## src/rtl/config_loader.sv

```systemverilog
`default_nettype none
// ============================================================================
//  Module      : config_loader
//  Description : Bitstream loader for the tile-array configuration scan chain.
//                Accepts configuration words over a valid/ready handshake and
//                serialises them MSB-first onto the chain, one bit per enabled
//                clock, stopping after exactly CHAIN_LENGTH bits.
//  Optional    : `CONFIG_LOADER_READBACK_EN adds a VERIFY pass that
//                recirculates the chain once and compares a CRC-16 of the
//                shifted stream against a CRC-16 of the returned stream.
//  Ports       : clock, nreset       - clock, async active-low reset
//                start               - single-cycle load request (IDLE/DONE)
//                word_data/valid     - input word and its valid strobe
//                word_ready          - word accepted this cycle (FETCH)
//                chain_data/enable   - first tile config_in / all tiles enable
//                chain_return        - last tile config_out
//                busy, done, error   - status levels
//  Revision    : 1.0 - initial release
// ============================================================================
module config_loader #(
    parameter int CHAIN_LENGTH = 36,
    parameter int WORD_WIDTH   = 8
) (
    input  logic                  clock,
    input  logic                  nreset,
    input  logic                  start,
    input  logic [WORD_WIDTH-1:0] word_data,
    input  logic                  word_valid,
    output logic                  word_ready,
    output logic                  chain_data,
    output logic                  chain_enable,
    input  logic                  chain_return,
    output logic                  busy,
    output logic                  done,
    output logic                  error
);

    localparam int CNT_W  = $clog2(CHAIN_LENGTH + 1);
    localparam int WCNT_W = (WORD_WIDTH > 1) ? $clog2(WORD_WIDTH) : 1;

    localparam logic [CNT_W-1:0]  c_LAST_BIT  = CNT_W'(CHAIN_LENGTH - 1);
    localparam logic [WCNT_W-1:0] c_LAST_WBIT = WCNT_W'(WORD_WIDTH - 1);

    typedef enum logic [2:0] {
        S_IDLE   = 3'd0,
        S_FETCH  = 3'd1,
        S_SHIFT  = 3'd2,
`ifdef CONFIG_LOADER_READBACK_EN
        S_VERIFY = 3'd4,
`endif
        S_DONE   = 3'd3
    } state_t;

    state_t                r_state;
    state_t                w_state_next;
    logic [WORD_WIDTH-1:0] r_buf;
    logic [CNT_W-1:0]      r_bit_cnt;
    logic [WCNT_W-1:0]     r_wbit_cnt;
    logic                  w_last_bit;

    assign w_last_bit = (r_bit_cnt == c_LAST_BIT);

    // ------------------------------------------------------------------------
    // State register
    // ------------------------------------------------------------------------
    always_ff @(posedge clock or negedge nreset) begin
        if (!nreset) begin
            r_state <= S_IDLE;
        end else begin
            r_state <= w_state_next;
        end
    end

    // ------------------------------------------------------------------------
    // Next state and outputs
    // ------------------------------------------------------------------------
    always_comb begin
        w_state_next = r_state;
        word_ready   = 1'b0;
        chain_enable = 1'b0;
        chain_data   = 1'b0;
        busy         = 1'b0;
        done         = 1'b0;
        case (r_state)
            S_IDLE: begin
                if (start) w_state_next = S_FETCH;
            end
            S_FETCH: begin
                word_ready = 1'b1;
                busy       = 1'b1;
                if (word_valid) w_state_next = S_SHIFT;
            end
            S_SHIFT: begin
                chain_enable = 1'b1;
                chain_data   = r_buf[WORD_WIDTH-1];
                busy         = 1'b1;
                // Chain length wins over word boundary: a partial last word
                // simply stops shifting and its remaining bits are dropped.
                if (w_last_bit) begin
`ifdef CONFIG_LOADER_READBACK_EN
                    w_state_next = S_VERIFY;
`else
                    w_state_next = S_DONE;
`endif
                end else if (r_wbit_cnt == c_LAST_WBIT) begin
                    w_state_next = S_FETCH;
                end
            end
`ifdef CONFIG_LOADER_READBACK_EN
            S_VERIFY: begin
                // Feeding the return straight back rotates the chain by its
                // full length, leaving the loaded contents in place.
                chain_enable = 1'b1;
                chain_data   = chain_return;
                busy         = 1'b1;
                if (w_last_bit) w_state_next = S_DONE;
            end
`endif
            S_DONE: begin
                done = 1'b1;
                if (start) w_state_next = S_FETCH;
            end
            default: begin
                w_state_next = S_IDLE;
            end
        endcase
    end

    // ------------------------------------------------------------------------
    // Shift buffer and bit counters
    // ------------------------------------------------------------------------
    always_ff @(posedge clock or negedge nreset) begin
        if (!nreset) begin
            r_buf      <= '0;
            r_bit_cnt  <= '0;
            r_wbit_cnt <= '0;
        end else begin
            case (r_state)
                S_IDLE, S_DONE: begin
                    if (start) r_bit_cnt <= '0;
                end
                S_FETCH: begin
                    if (word_valid) begin
                        r_buf      <= word_data;
                        r_wbit_cnt <= '0;
                    end
                end
                S_SHIFT: begin
                    r_buf      <= r_buf << 1;
                    r_wbit_cnt <= r_wbit_cnt + WCNT_W'(1);
`ifdef CONFIG_LOADER_READBACK_EN
                    // Counter is reused to time the VERIFY pass.
                    if (w_last_bit) r_bit_cnt <= '0;
                    else            r_bit_cnt <= r_bit_cnt + CNT_W'(1);
`else
                    r_bit_cnt  <= r_bit_cnt + CNT_W'(1);
`endif
                end
`ifdef CONFIG_LOADER_READBACK_EN
                S_VERIFY: begin
                    r_bit_cnt <= r_bit_cnt + CNT_W'(1);
                end
`endif
                default: begin
                end
            endcase
        end
    end

`ifdef CONFIG_LOADER_READBACK_EN
    // ------------------------------------------------------------------------
    // Readback CRCs (CRC-16, poly 0x1021, init 0xFFFF, bit-serial)
    // ------------------------------------------------------------------------
    function automatic logic [15:0] crc16_step(input logic [15:0] crc, input logic b);
        logic fb;
        fb = crc[15] ^ b;
        return {crc[14:0], 1'b0} ^ (fb ? 16'h1021 : 16'h0000);
    endfunction

    logic [15:0] r_crc_tx;
    logic [15:0] r_crc_rx;
    logic        r_error;
    logic [15:0] w_crc_rx_next;

    assign w_crc_rx_next = crc16_step(r_crc_rx, chain_return);

    always_ff @(posedge clock or negedge nreset) begin
        if (!nreset) begin
            r_crc_tx <= '0;
            r_crc_rx <= '0;
            r_error  <= 1'b0;
        end else begin
            case (r_state)
                S_IDLE, S_DONE: begin
                    if (start) begin
                        r_crc_tx <= 16'hFFFF;
                        r_crc_rx <= 16'hFFFF;
                        r_error  <= 1'b0;
                    end
                end
                S_SHIFT: begin
                    r_crc_tx <= crc16_step(r_crc_tx, r_buf[WORD_WIDTH-1]);
                end
                S_VERIFY: begin
                    r_crc_rx <= w_crc_rx_next;
                    // Compare against the CRC including this final bit so
                    // error rises together with done.
                    if (w_last_bit) r_error <= (r_crc_tx != w_crc_rx_next);
                end
                default: begin
                end
            endcase
        end
    end

    assign error = r_error;
`else
    logic w_unused_return;
    assign w_unused_return = chain_return;
    assign error           = 1'b0;
`endif

endmodule
`default_nettype wire

```

## config.mk

```make
export PLATFORM = ihp-sg13g2
export DESIGN_NAME = config_loader
export DESIGN_NICKNAME = d
export VERILOG_FILES = /design/src/rtl/config_loader.sv
export SDC_FILE = /design/constraint.sdc
export NUM_CORES = 1
export LEC_CHECK = 0
export ABC_AREA = 1
export BUFFER_PORTS_ARGS = -buffer_cell sg13g2_buf_4
export CAP_MARGIN = 15
export CORE_AREA = 20 20 84 87
export DETAILED_ROUTE_END_ITERATION = 10
export DIE_AREA = 0 0 104 107
export PLACE_DENSITY = 0.69
export SYNTH_ARGS = -nofsm -noshare
export SYNTH_HDL_FRONTEND = slang
export SYNTH_SLANG_ARGS = --single-unit
```

## constraint.sdc

```tcl
create_clock -name clock -period 1.4 [get_ports clock]
set_input_delay 0.14 -clock clock [delete_from_list [all_inputs] [get_ports clock]]
set_output_delay 0.14 -clock clock [all_outputs]
set_load 0.01 [all_outputs]
```

Yosys cells after proc, flatten, opt, wreduce, memory -nomap -nowiden
Cells that the tools add are included.
{"block": "word_totals", "ff_bits": 20, "out_inout_bits": 6, "elab_cells": 38}
{"block": "op_classes", "addsub": 2, "n_eq_ne": 8, "n_mux": 16, "n_reduce_logical": 8}
{"operator": "$pmux W8 S2", "n": 1}
{"operator": "$mux W3", "n": 5}
{"operator": "$pmux W6 S2", "n": 1}
{"operator": "$pmux W3 S3", "n": 1}
{"operator": "$mux W8", "n": 1}
{"operator": "$add A6 B1 Y6 const B", "n": 1}
{"operator": "$eq A3 B2 Y1 const B", "n": 2}
{"operator": "$eq A6 B6 Y1 const B", "n": 1}
{"operator": "$mux W6", "n": 1}
{"operator": "$pmux W3 S2", "n": 1}
{"operator": "$mux W1", "n": 5}
{"operator": "$reduce_and A2 Y1", "n": 2}
{"operator": "$reduce_bool A2 Y1", "n": 2}
{"operator": "$reduce_or A2 Y1", "n": 2}
{"operator": "$add A3 B1 Y3 const B", "n": 1}
{"operator": "$eq A3 B1 Y1 const B", "n": 1}
{"operator": "$eq A3 B3 Y1 const B", "n": 1}
{"operator": "$logic_not A3 Y1", "n": 1}
{"operator": "$ne A3 B3 Y1 const B", "n": 1}
{"operator": "$reduce_and A3 Y1", "n": 1}
{"operator": "$ne A2 B1 Y1 const B", "n": 1}
{"operator": "$ne A2 B2 Y1 const B", "n": 1}

Longest topological paths before layout
Gate-level depths: netlist of the first run.
{"block": "logic_depth", "ltp_word": 4, "ltp_mapped": 7, "ltp_nobuf": 7}

Worst setup path after synthesis of the first run
OpenSTA, ideal clock, no wires.
{"block": "synth_timing", "path_type": "register -> register", "start": "reg r_state[0]", "end": "reg r_buf[2]", "setup_ns": 0.125, "t_arrival_ns": 0.795, "slack_ns": 0.481, "stages_incl_launch_ff": 6, "path_buffers": 1, "synth_period_minus_slack_ns": 0.919, "path_cell_list": "dfrbpq_1 nor2b_2 nor2_2 a21oi_2 buf_8 a21oi_1"}
{"block": "synth_via", "elab_chain_len": 3, "word_cells_on_any_way": 6, "classes_between": "eq/ne (3); mux (1); reduce/logical (2)"}
{"element": "start: declaration", "line": "54", "text": "state_t r_state;"}
{"element": "start signal: assignment", "line": "70", "text": "r_state <= w_state_next;"}
{"element": "$eq A3 B1 Y1 or $eq A3 B2 Y1 (tied branches)", "line": "138", "text": "case (r_state)"}
{"element": "$ne A2 B2 Y1 (no source line) or $reduce_bool A2 Y1 (tied branches)"}
{"element": "$reduce_and A2 Y1 (no source line)"}
{"element": "end signal: assignment", "line": "144", "text": "r_buf <= word_data;"}
{"element": "end signal: assignment", "line": "149", "text": "r_buf <= r_buf << 1;"}
{"element": "end: declaration", "line": "56", "text": "logic [WORD_WIDTH-1:0] r_buf;"}
Several ways; a longest one is shown, not always the timed one.
A chain may end at the register's enable or synchronous reset.

Final worst setup path of the first run
{"block": "layout_timing", "start": "reg r_state[1]", "end": "out chain_enable"}
{"block": "layout_via", "elab_chain_len": 2}
{"element": "$eq A3 B2 Y1", "line": "84", "text": "case (r_state)"}
{"element": "$mux W1", "line": "84"}
{"element": "end: declaration", "line": "31", "text": "output logic chain_enable,"}
Every way passes these cells.

==> results of run 1 <==
## registers in the layout, summed over array words and instances, names as in the netlist
signal and flops:
r_wbit_cnt 3, r_bit_cnt 6, r_state 2, r_buf 8
## power by group
part           total (W)  internal [W]  switching, W
registers        0.00112       0.00104     0.0000803
logic           0.000698      0.000300      0.000398
clock network   0.000186     0.0000731      0.000113
total            0.00201       0.00142      0.000591
## per-layer routing
layer,vias up,part of all wire [%]
Metal1,444,-
Metal2,336,54
Metal3,7,45
Metal4,0,0.99
Metal5,-,0
## kinds of logic (layout without fill, tap and decap cells)
| family | count (synthesis) | count (layout) | share of synthesized area (%) |
|---|---|---|---|
| simple gates | 52 | 52 | 23.8 |
| compound gates | 29 | 29 | 15.6 |
| flops | 19 | 19 | 52.8 |
| buf+inv | 19 | 44 | 7.42 |
| other cells | 1 | 1 | 0.412 |
## layout by cell type (no fill, tap or decap), drive strengths merged
cell type | netlist | final
nand3 | 4 | 4
inv | 15 | 16
tielo | 1 | 1
nor3 | 2 | 2
a21oi | 15 | 15
buf | 4 | 28
nand2b | 7 | 7
dfrbpq | 19 | 19
o21ai | 14 | 14
nor2 | 18 | 18
nand2 | 17 | 17
nor2b | 4 | 4
## tightest hold or removal path, cell delays in order
cell and delay (ns):
buf_4 0.06, nand3_1 0.04, o21ai_1 0.04
## Yosys cell counts
cell type / n
nand3_1: 4
tielo: 1
nand2_1: 17
nor3_1: 2
inv_1: 15
dfrbpq_1: 19
buf_8: 1
buf_1: 1
buf_2: 2
a21oi_2: 2
nand2b_1: 7
nor2_1: 16
nor2b_2: 1
o21ai_1: 14
nor2b_1: 3
a21oi_1: 13
nor2_2: 2
## final cells by class
cell class,count,area share [%]
Inverter,15,3.99
Clock buffer,5,2.22
Sequential cell,19,45.5
Tie cell,1,0.355
Timing Repair Buffer,23,13.8
Clock inverter,1,0.266
Multi-Input combinational cell,81,33.9
## through the flow
stage | total power [W] | std cells | utilization (%) | hold slack (ns)
2_1_floorplan | 0.00164 | 120 | - | 0.237
3_3_place_gp | 0.00182 | 139 | 48.7 | 0.274
6_report | 0.00201 | 145 | 49.9 | 0.125
4_1_cts | 0.00203 | 145 | 49.9 | 0.118
3_5_place_dp | 0.00184 | 139 | 48.7 | 0.279
5_1_grt | 0.00214 | 145 | 49.9 | 0.118
## worst min path at each step
stage	endpoint	slack [ns]	cells past startpoint
floorplan	r_bit_cnt[0]	0.24	0
detailed placement	r_bit_cnt[1]	0.28	2
finish	r_buf[0]	0.12	3
CTS	r_buf[5]	0.12	1
global placement	r_bit_cnt[1]	0.27	2
global route	r_buf[5]	0.12	1
==> parameters.txt, run 1 <==
Parameter                              Value

Logic synthesis
  Sequential-to-total area share from yosys stat ... 52.8%
  Count of synthesis-stage warnings from yosys ... 1
  Post-synthesis instance total ... 120
  Post-synth cell types ... 17
  Post-synthesis sequential element count ... 19
  Syn avg cell area ... 14.7 um^2
  Portion of synthesized cell area occupied by the leading cell type ... between 50% and 60%
  Cell accounting for the most synthesized area ... dfrbpq_1
  Cell types with the largest area share after synthesis ... dfrbpq_1, o21ai_1, nand2_1, a21oi_1, nor2_1
  Post-Syn Nets ... 133
  Post-synthesis instance area ... between 1500 and 2000 um^2

Timing
  Maximum achievable frequency ... 0.826 GHz
  Worst path setup slack after routing ... ~0.19 ns
  Min Tclk post-route ... roughly 1.2 ns
  Setup repair after global routing missed its margin ... false
  Post-Route Setup TNS ... 0 ns
  Hold Fails Final Rpt ... 0
  Slew at the pin with the worst max-slew slack ... between 0.2 and 0.25 ns
  Max_slew headroom ... 91.0%
  Final cycle utilization of the critical path ... 86.5%
  Pins over their fanout limit ... 0
  Count of final setup violators ... 0
  Clk_skew ... 0.00908 ns
  Count of pins over their slew limit ... 0

Pwr
  Worst vdd rail ir drop ... a little under 0.008 V
  Static power due to leakage ... 138 nW
  Power per standard cell area ... 982 nW/um^2

Floorplan
  Area of the die ... 11100 um^2
  Chip width ... 104 um
  Number of top-level design ports ... 19
  Floorplan die height ... roughly 110 um
  Number of placement rows ... 17
  Floorplan core area ... between 4000 and 5000 um^2
  Effective utilization at floorplan ... 42.9%
  Number of well taps ... 0

Global routing
  Metal4 Resource Use GR ... 0%
  Metal3 Use GR ... under 10%
  Routing usage on Metal2 ... 9.76%
  Antenna violations before repair ... 0
  First-pass GRT wire length ... 4.52 mm
  Total routing usage reported by global routing ... 3.86%
  Largest net degree at the start of global routing ... 9
  Overflow left after global routing ... 0
  Global routing's busiest layer ... Metal2
  Vias in the first global route ... 761

Clock network
  Clock-pin slew reported for the worst setup and hold paths after clock tree synthesis ... roughly 0.06 ns
  Buffer cell driving the clock tree root ... buf_2
  Number of buffers inserted during clock tree synthesis ... 5
  Level count of the clock H-tree ... 2
  Clock sinks ... 19
  Count of cells resized by post-cts repair ... 0
  Buffer depth of the longest clock path ... 2
  Hold bufs inserted after CTS ... 0
  Clock tree from TritonCTS ... built
  Postcts setup bufs ... 0
  Worst skew pair latency ... 0.19 ns

Detailed routing
  Routed via count divided by cell count ... about 5.4
  Residual antenna-violating net count after detailed routing ... 0
  Detail-routed net length per standard cell ... a little under 20 um
  Detailed-routing wirelength on Metal2 ... 1.52 mm
  Final WL ... between 2 and 3 mm
  Total Metal4 wirelength after detailed routing ... 28 um
  Length of the first detailed-routing pass in iterations ... 4
  Initial DRC Count ... ~40
  Remaining DRCs ... 0
  Amount of wire on Metal3 after detailed routing ... 1.27 mm
  Via count ... between 700 and 800

Worst hold path
  Worst hold path class ... in2reg
  Hold path startpoint ... word_data[0]

Worst setup path
  Startpoint-to-endpoint class of the critical path ... reg2out
  Flop-to-flop setup slack ... 0.31 ns
  Crit path launch ... r_state[1]
  Largest stage delay, worst path ... 0.21 ns
  Capturing instance or port of the critical path ... chain_enable
  Standard cell with the maximum stage delay on the critical path ... dfrbpq_1
  Number of logic stages on the critical path including buffering ... 5
  Most used cell, CP ... buf_1
  Arrival time at the worst endpoint ... 1.07 ns
  Combined buffer and inverter count along the critical path ... 4
  Crit path required time ... 1.26 ns
  Series of cell instances along the critical path ... inv_1 -> nor2_2 -> buf_1 -> buf_1 -> buf_4
  FF-to-FF path depth ... 6
  Reg-to-reg endpoint ... r_buf[5]
  Category of the worst setup path launch point ... register
  CP top delay family ... buffers and inverters
  Endpoint kind of the worst setup timing path ... output port
  Critical-path maximum fanout ... 8
  Source of the worst register-to-register timing path ... r_state[0]

Finish
  Seq. cell area ... approximately 930 um^2
  Layout Cell Area excl Fill ... a little over 2000 um^2
  Total number of nets in the final design ... ~160
  Number of filler instances in the final layout ... 244
  Area growth from synthesis to layout ... 16.2%
  Share of final-layout standard cells stronger than drive strength 1 ... 17.9%
  Multi-input gate area ... 693 um^2
  Ant. Diodes ... 0

Place
  Post-detailed-placement cell area ... 2000 um^2
  Final RePlAce weighted congestion ... 0.504
  Port-buffer cells ... 16
  Hpwl dp ... approximately 2.2 mm
  Setup Slack @ Placement ... 0.319 ns

Status
  Result of the run ... finished, final reports clean

Flow run
  # Max-Cap Violations ... 0
Power figures use the tool's default switching activity.
==> inputs of run 2 (changes only) <==
==> config.mk (replaced) <==
export PLATFORM = ihp-sg13g2
export DESIGN_NAME = config_loader
export DESIGN_NICKNAME = d
export VERILOG_FILES = /design/src/rtl/config_loader.sv
export SDC_FILE = /design/constraint.sdc
export NUM_CORES = 1
export LEC_CHECK = 0
export BUFFER_PORTS_ARGS = -buffer_cell sg13g2_buf_4
export CAP_MARGIN = 15
export CORE_AREA = 20 20 87 90
export DETAILED_ROUTE_END_ITERATION = 10
export DIE_AREA = 0 0 107 110
export PLACE_DENSITY = 0.68
export SYNTH_ARGS = -nofsm -noshare
export SYNTH_HDL_FRONTEND = slang
export SYNTH_SLANG_ARGS = --single-unit
==> parameters.txt, run 2 <==
Parameter                              Value

Timing
  Clk_skew ... 0.00633 ns (was 0.00908 ns)
  Max_slew headroom ... 90.5% (was 91.0%)
  Slew at the pin with the worst max-slew slack ... 0.238 ns (was 0.227 ns)
  Final cycle utilization of the critical path ... 82.8% (was 86.5%)
  Min Tclk post-route ... 1.16 ns (was 1.21 ns)
  Post-Route Setup TNS ... 0 ns (unchanged)
  Setup repair after global routing missed its margin ... false (unchanged)
  Hold Fails Final Rpt ... 0 (unchanged)
  Pins over their fanout limit ... 0 (unchanged)
  Count of pins over their slew limit ... 0 (unchanged)
  Maximum achievable frequency ... 0.863 GHz (was 0.826 GHz)
  Worst path setup slack after routing ... 0.241 ns (was 0.189 ns)
  Count of final setup violators ... 0 (unchanged)

Finish
  Total number of nets in the final design ... 159 (unchanged)
  Largest registers in the final layout ... r_buf: 8 flops, r_bit_cnt: 6 flops, r_wbit_cnt: 3 flops (unchanged)
  Ant. Diodes ... 0 (unchanged)
  Area growth from synthesis to layout ... 15.1% (was 16.2%)
  Max reg flops ... 8 (unchanged)
  Share of final-layout standard cells stronger than drive strength 1 ... 16.6% (was 17.9%)
  Commonest cells after routing, fill and taps aside ... o21ai_1, dfrbpq_1, nand2_1, buf_4, nand2b_1 (was dfrbpq_1, nand2_1, inv_1, nor2_1, buf_4)
  Seq. cell area ... 931 um^2 (unchanged)
  Most common cell after layout, fill and taps aside ... o21ai_1 (was dfrbpq_1)
  Number of filler instances in the final layout ... 248 (was 244)
  Multi-input gate area ... 887 um^2 (was 693 um^2)
  Top register by number of flip-flops ... r_buf (unchanged)

Floorplan
  Number of well taps ... 0 (unchanged)
  Chip width ... 107 um (was 104 um)
  Floorplan core area ... 4290 um^2 (was 4100 um^2)
  Area of the die ... 11800 um^2 (was 11100 um^2)
  Number of placement rows ... 17 (unchanged)
  Number of top-level design ports ... 19 (unchanged)
  Floorplan die height ... 110 um (was 107 um)
  Effective utilization at floorplan ... 44.5% (was 42.9%)

Worst setup path
  Source of the worst register-to-register timing path ... r_state[0] (unchanged)
  Critical-path maximum fanout ... 8 (unchanged)
  Crit path required time ... 1.26 ns (about the same)
  Startpoint-to-endpoint class of the critical path ... reg2out (unchanged)
  Endpoint kind of the worst setup timing path ... output port (unchanged)
  Flop-to-flop setup slack ... 0.44 ns (was 0.31 ns)
  Category of the worst setup path launch point ... register (unchanged)
  Arrival time at the worst endpoint ... 1.02 ns (was 1.07 ns)
  Reg-to-reg endpoint ... r_buf[4] (was r_buf[5])
  FF-to-FF path depth ... 4 (was 6)

Global routing
  First-pass GRT wire length ... 5.46 mm (was 4.52 mm)
  Antenna violations before repair ... 0 (unchanged)
  Vias in the first global route ... 911 (was 761)
  Overflow left after global routing ... 0 (unchanged)
  Largest net degree at the start of global routing ... 9 (unchanged)
  Total routing usage reported by global routing ... 4.28% (was 3.86%)

Logic synthesis
  Most common flop cell mapped by yosys ... dfrbpq_1 (unchanged)
  Cell types with the largest area share after synthesis ... dfrbpq_1, o21ai_1, mux2_1, nand2_1, nand2b_1 (was dfrbpq_1, o21ai_1, nand2_1, a21oi_1, nor2_1)
  Post-Syn Nets ... 133 (unchanged)
  Most frequently used cell type in the post-synthesis netlist ... o21ai_1 (was dfrbpq_1)
  Syn avg cell area ... 15.9 um^2 (was 14.7 um^2)
  Post-synthesis sequential element count ... 19 (unchanged)
  Count of synthesis-stage warnings from yosys ... 1 (unchanged)
  Sequential-to-total area share from yosys stat ... 48.8% (was 52.8%)
  Portion of synthesized cell area occupied by the leading cell type ... 48.8% (was 52.8%)
  Cell accounting for the most synthesized area ... dfrbpq_1 (unchanged)
  Ranking of synthesized cells by instance count ... o21ai_1, dfrbpq_1, nand2_1 (was dfrbpq_1, nand2_1, nor2_1)
  Post-synthesis instance area ... 1910 um^2 (was 1760 um^2)
  Post-synth cell types ... 24 (was 17)
  Post-synthesis instance total ... 120 (unchanged)

Pwr
  Power consumption ... 0.00204 W (was 0.00201 W)
  Power per standard cell area ... 927 nW/um^2 (was 982 nW/um^2)
  Static power due to leakage ... 143 nW (was 138 nW)
  Worst vdd rail ir drop ... 0.00359 V (was 0.00773 V)

Status
  Result of the run ... finished, final reports clean (unchanged)

Flow run
  # Max-Cap Violations ... 0 (unchanged)

Detailed routing
  Residual antenna-violating net count after detailed routing ... 0 (unchanged)
  Remaining DRCs ... 0 (unchanged)
  Length of the first detailed-routing pass in iterations ... 4 (unchanged)
  Via count ... 855 (was 787)
  Initial DRC Count ... 43 (was 41)
  Detail-routed net length per standard cell ... 22.3 um (was 19.5 um)
  Final WL ... 3.23 mm (was 2.82 mm)
  Routed via count divided by cell count ... 5.90 (was 5.43)

Clock network
  Buffer depth of the longest clock path ... 2 (unchanged)
  Clock-pin slew reported for the worst setup and hold paths after clock tree synthesis ... 0.06 ns (about the same)
  Number of buffers inserted during clock tree synthesis ... 5 (unchanged)
  Level count of the clock H-tree ... 2 (unchanged)
  Worst skew pair latency ... 0.19 ns (about the same)
  Clock sinks ... 19 (unchanged)
  Count of cells resized by post-cts repair ... 0 (unchanged)
  Clock tree from TritonCTS ... built (unchanged)
  Hold bufs inserted after CTS ... 0 (unchanged)
  Buffer cell driving the clock tree root ... buf_2 (unchanged)
  Postcts setup bufs ... 0 (unchanged)

Worst hold path
  Hold path startpoint ... start (was word_data[0])
  Worst hold path class ... in2reg (unchanged)
  Hold endpoint ... r_state[1] (was r_buf[0])
  Cell count of the worst hold path ... 2 (was 3)

Place
  Setup Slack @ Placement ... 0.450 ns (was 0.319 ns)
  Final RePlAce weighted congestion ... 0.498 (was 0.504)
  Port-buffer cells ... 16 (unchanged)
  Hpwl dp ... 2.51 mm (was 2.24 mm)
## run 2: cell types whose count changed in the layout (fill, tap and decap cells not counted), moves of 3 or more
cell	before	now
nor2_1	16	7
inv_1	16	5
o21ai_1	14	22
a21oi_1	13	5
mux2_1	0	7
xor2_1	0	3
## run 2: power by group
part | internal, W | switching (W) | total, W
Clock | 0.0000733 | 0.000119 | 0.000193
Combinational | 0.000360 | 0.000364 | 0.000724
Sequential | 0.00101 | 0.000112 | 0.00112
Total | 0.00144 | 0.000595 | 0.00204
## run 2: worst max-delay path by stage
stage,startpoint,slack (ns),to,depth (start not counted)
after floorplan,r_bit_cnt[0],0.63,r_bit_cnt[5],4
after global placement,r_state[0],0.49,r_buf[4],4
after detailed placement,r_state[1],0.45,busy,5
after CTS,r_state[1],0.21,busy,5
after global routing,r_state[1],0.14,busy,5
final,r_state[1],0.24,busy,5
## run 2: final cells by class
class	instances	area share [%]
sequential	19	42.4
multi-input combinational	90	40.4
timing repair buffer	25	13.6
clock buffer	5	2.06
inverter	4	0.991
tie	1	0.330
clock inverter	1	0.248
## run 2: cell families after synthesis
logic type | after synthesis | synth area share (%)
compound gates | 31 | 15.5
simple gates | 47 | 20.5
buf+inv | 10 | 4.37
flops | 19 | 48.8
mux | 7 | 6.65
xor+xnor | 5 | 3.80
other cells | 1 | 0.380
## run 2: metrics by stage
stage / area (um^2) / std cells / util, % / hold WS, ns
3_3_place_gp: 2150 / 139 / 50.1 / 0.294
4_1_cts: 2200 / 145 / 51.2 / 0.103
5_1_grt: 2200 / 145 / 51.2 / 0.107
3_5_place_dp: 2150 / 139 / 50.1 / 0.304
2_1_floorplan: 1910 / 120 / - / 0.221
6_report: 2200 / 145 / 51.2 / 0.113
## run 2: critical path, cell delays in order, from the launching register on
cell      delay, ns
dfrbpq_1       0.24
buf_2          0.15
buf_1          0.16
nor2_1         0.08
or2_1          0.11
buf_4          0.08
## run 2: metal layers
metal | global-route usage, % | vias to the layer above | wire length [um] | part of all wire [%]
Metal1 | - | 472 | - | -
Metal2 | 9.91 | 375 | 1660 | 51
Metal3 | 7.42 | 8 | 1510 | 47
Metal4 | 0 | 0 | 52 | 1.6
Metal5 | 0 | - | 0 | 0
==> inputs of run 3 (changes only) <==
==> config.mk (replaced) <==
export PLATFORM = ihp-sg13g2
export DESIGN_NAME = config_loader
export DESIGN_NICKNAME = d
export VERILOG_FILES = /design/src/rtl/config_loader.sv
export SDC_FILE = /design/constraint.sdc
export NUM_CORES = 1
export LEC_CHECK = 0
export ABC_AREA = 1
export BUFFER_PORTS_ARGS = -buffer_cell sg13g2_buf_4
export CAP_MARGIN = 15
export CORE_AREA = 20 20 84 87
export DETAILED_ROUTE_END_ITERATION = 10
export DIE_AREA = 0 0 104 107
export PLACE_DENSITY = 0.69
export SYNTH_ARGS = -nofsm -noshare
export SYNTH_HDL_FRONTEND = slang
export SYNTH_SLANG_ARGS = --single-unit
==> constraint.sdc (replaced) <==
create_clock -name clock -period 1.2 [get_ports clock]
set_input_delay 0.12 -clock clock [delete_from_list [all_inputs] [get_ports clock]]
set_output_delay 0.12 -clock clock [all_outputs]
set_load 0.01 [all_outputs]
==> parameters.txt, run 3 (synthesis results as in run 1) <==
Parameter                              Value

Timing
  Count of final setup violators ... 0 (unchanged)
  Slew at the pin with the worst max-slew slack ... 0.210 ns (was 0.238 ns)
  Clk_skew ... 0.00368 ns (was 0.00633 ns)
  Setup repair after global routing missed its margin ... false (unchanged)
  Final cycle utilization of the critical path ... 91.1%
  Maximum achievable frequency ... 0.914 GHz
  Max_slew headroom ... 91.6% (was 90.5%)
  Hold Fails Final Rpt ... 0 (unchanged)
  Count of pins over their slew limit ... 0 (unchanged)
  Worst hold slack after final layout ... 0.101 ns (was 0.113 ns)
  Min Tclk post-route ... 1.09 ns
  Post-Route Setup TNS ... 0 ns (unchanged)
  Pins over their fanout limit ... 0 (unchanged)

Finish
  Total number of nets in the final design ... 160 (was 159)
  Largest registers in the final layout ... r_buf: 8 flops, r_bit_cnt: 6 flops, r_wbit_cnt: 3 flops (unchanged)
  Top register by number of flip-flops ... r_buf (unchanged)
  Max reg flops ... 8 (unchanged)
  Most common cell after layout, fill and taps aside ... dfrbpq_1 (was o21ai_1)
  Ant. Diodes ... 0 (unchanged)
  Share of final-layout standard cells stronger than drive strength 1 ... 19.2% (was 16.6%)
  Commonest cells after routing, fill and taps aside ... dfrbpq_1, nand2_1, inv_1, nor2_1, buf_4 (was o21ai_1, dfrbpq_1, nand2_1, buf_4, nand2b_1)
  Area growth from synthesis to layout ... 16.8% (was 15.1%)

Pwr
  Sw Ratio ... 29.7% (was 29.2%)
  Reg power frac ... 55.2% (was 55.0%)
  Part of the total power dissipated in the clock network ... 9.5% (about the same)
  Power per standard cell area ... 1150 nW/um^2 (was 927 nW/um^2)
  Combinational power share ... 35.3% (was 35.5%)
  Internal power consumption ... 0.00167 W (was 0.00144 W)
  Static power due to leakage ... 135 nW (was 143 nW)
  Power consumption ... 0.00237 W (was 0.00204 W)
  Power dissipated by switching net loads ... 0.000703 W (was 0.000595 W)
  Worst vdd rail ir drop ... 0.0137 V (was 0.00359 V)

Floorplan
  Effective utilization at floorplan ... 42.9% (was 44.5%)
  Number of well taps ... 0 (unchanged)
  Floorplan core area ... 4100 um^2 (was 4290 um^2)
  Floorplan die height ... 107 um (was 110 um)
  Area of the die ... 11100 um^2 (was 11800 um^2)
  Chip width ... 104 um (was 107 um)
  Number of top-level design ports ... 19 (unchanged)
  Number of placement rows ... 17 (unchanged)

Global routing
  Vias in the first global route ... 833 (was 911)
  Antenna violations before repair ... 0 (unchanged)
  Overflow left after global routing ... 0 (unchanged)
  Total routing usage reported by global routing ... 4.16% (was 4.28%)
  Metal4 Resource Use GR ... 0% (unchanged)
  First-pass GRT wire length ... 4.80 mm (was 5.46 mm)
  Global routing's busiest layer ... Metal2 (unchanged)
  Routing usage on Metal2 ... 10.7% (was 9.91%)
  Metal3 Use GR ... 6.60% (was 7.42%)
  Largest net degree at the start of global routing ... 9 (unchanged)

Worst hold path
  Worst hold path class ... in2reg (unchanged)
  Hold path startpoint ... word_data[0] (was start)
  Cell count of the worst hold path ... 3 (was 2)
  Hold endpoint ... r_buf[0] (was r_state[1])

Detailed routing
  Length of the first detailed-routing pass in iterations ... 3 (was 4)
  Via count ... 822 (was 855)
  Routed via count divided by cell count ... 5.63 (was 5.90)
  Remaining DRCs ... 0 (unchanged)
  Final WL ... 3.01 mm (was 3.23 mm)
  Initial DRC Count ... 46 (was 43)
  Residual antenna-violating net count after detailed routing ... 0 (unchanged)
  Detail-routed net length per standard cell ... 20.6 um (was 22.3 um)

Place
  Hpwl dp ... 2.35 mm (was 2.51 mm)
  Final RePlAce weighted congestion ... 0.499 (was 0.498)
  Port-buffer cells ... 16 (unchanged)

Status
  Result of the run ... finished, final reports clean (unchanged)

Worst setup path
  Category of the worst setup path launch point ... register (unchanged)
  Source of the worst register-to-register timing path ... r_state[1] (was r_state[0])
  Reg-to-reg endpoint ... r_buf[1] (was r_buf[4])
  Arrival time at the worst endpoint ... 0.97 ns (was 1.02 ns)
  Endpoint kind of the worst setup timing path ... output port (unchanged)
  Crit path launch ... r_state[1] (unchanged)
  Critical-path maximum fanout ... 7 (was 8)
  Flop-to-flop setup slack ... 0.18 ns (was 0.44 ns)
  FF-to-FF path depth ... 8 (was 4)
  Crit path required time ... 1.08 ns (was 1.26 ns)
  Startpoint-to-endpoint class of the critical path ... reg2out (unchanged)

Clock network
  Number of buffers inserted during clock tree synthesis ... 5 (unchanged)
  Buffer cell driving the clock tree root ... buf_2 (unchanged)
  Buffer depth of the longest clock path ... 2 (unchanged)
  Clock sinks ... 19 (unchanged)
  Worst skew pair latency ... 0.19 ns (about the same)
  Postcts setup bufs ... 0 (unchanged)
  Clock tree from TritonCTS ... built (unchanged)
  Level count of the clock H-tree ... 2 (unchanged)
  Clock-pin slew reported for the worst setup and hold paths after clock tree synthesis ... 0.06 ns (about the same)

Flow run
  # Max-Cap Violations ... 0 (unchanged)
==> run 3: cell count changes in the layout (fill, tap and decap cells not counted), sizes merged, moves of 3 or more <==
cell | previous run | this run
nor2 | 7 | 18
inv | 5 | 16
o21ai | 22 | 14
mux2 | 7 | 0
xor2 | 3 | 0
and2 | 3 | 0
a21oi | 5 | 15
==> run 3: per-layer routing <==
layer	routed length, um	share of wire [%]
Metal4	40	1.3
Metal2	1580	53
Metal3	1390	46
Metal5	0	0
==> run 3: repair_timing <==
action | in CTS | in global routing
hold buffers | 0 | 0
cloned | 0 | 0
endpoints found under the setup margin | 1 | 1
resized for setup | 1 | 1
==> run 3: cell type report <==
| cell class | instances | area (um^2) |
|---|---|---|
| fill | 252 | 2040 |
| sequential | 19 | 931 |
| multi-input combinational | 81 | 693 |
| timing repair buffer | 24 | 294 |
| inverter | 15 | 81.6 |
| clock buffer | 5 | 45.4 |
| tie | 1 | 7.26 |
| clock inverter | 1 | 5.44 |
==> run 3: power groups by stage <==
stage | logic [W] | registers (W) | clock network, W
detailed placement | 0.000832 | 0.00133 | 0
global route | 0.000949 | 0.00132 | 0.000259
floorplan | 0.000608 | 0.00130 | 0
global placement | 0.000807 | 0.00132 | 0
finish | 0.000835 | 0.00131 | 0.000226
CTS | 0.000842 | 0.00131 | 0.000236
==> run 3: worst max-delay path by stage <==
stage,slack (ns),endpoint,cells after the start
6_report,0.11,chain_enable,5
5_1_grt,0.02,chain_enable,5
4_1_cts,0.03,chain_enable,5
3_5_place_dp,0.13,r_buf[5],7
3_3_place_gp,0.16,r_buf[7],7
2_1_floorplan,0.28,r_buf[2],5
==> run 3: worst max-delay path, cell delays in order (launching register included) <==
cell and delay, ns:
dfrbpq_1 0.21, inv_1 0.06, nor2_2 0.12, buf_2 0.15, buf_2 0.13, buf_4 0.11
==> run 3: metrics by stage <==
step / instance area, um^2 / instances / worst slack (ns) / utilization (%)
CTS: 2060 / 146 / 0.0326 / 50.1
detailed placement: 2000 / 140 / 0.128 / 48.8
global placement: 2000 / 140 / 0.160 / 48.8
finish: 2060 / 146 / 0.106 / 50.2
global route: 2060 / 146 / 0.0206 / 50.2
floorplan: 1760 / 120 / 0.281 / -
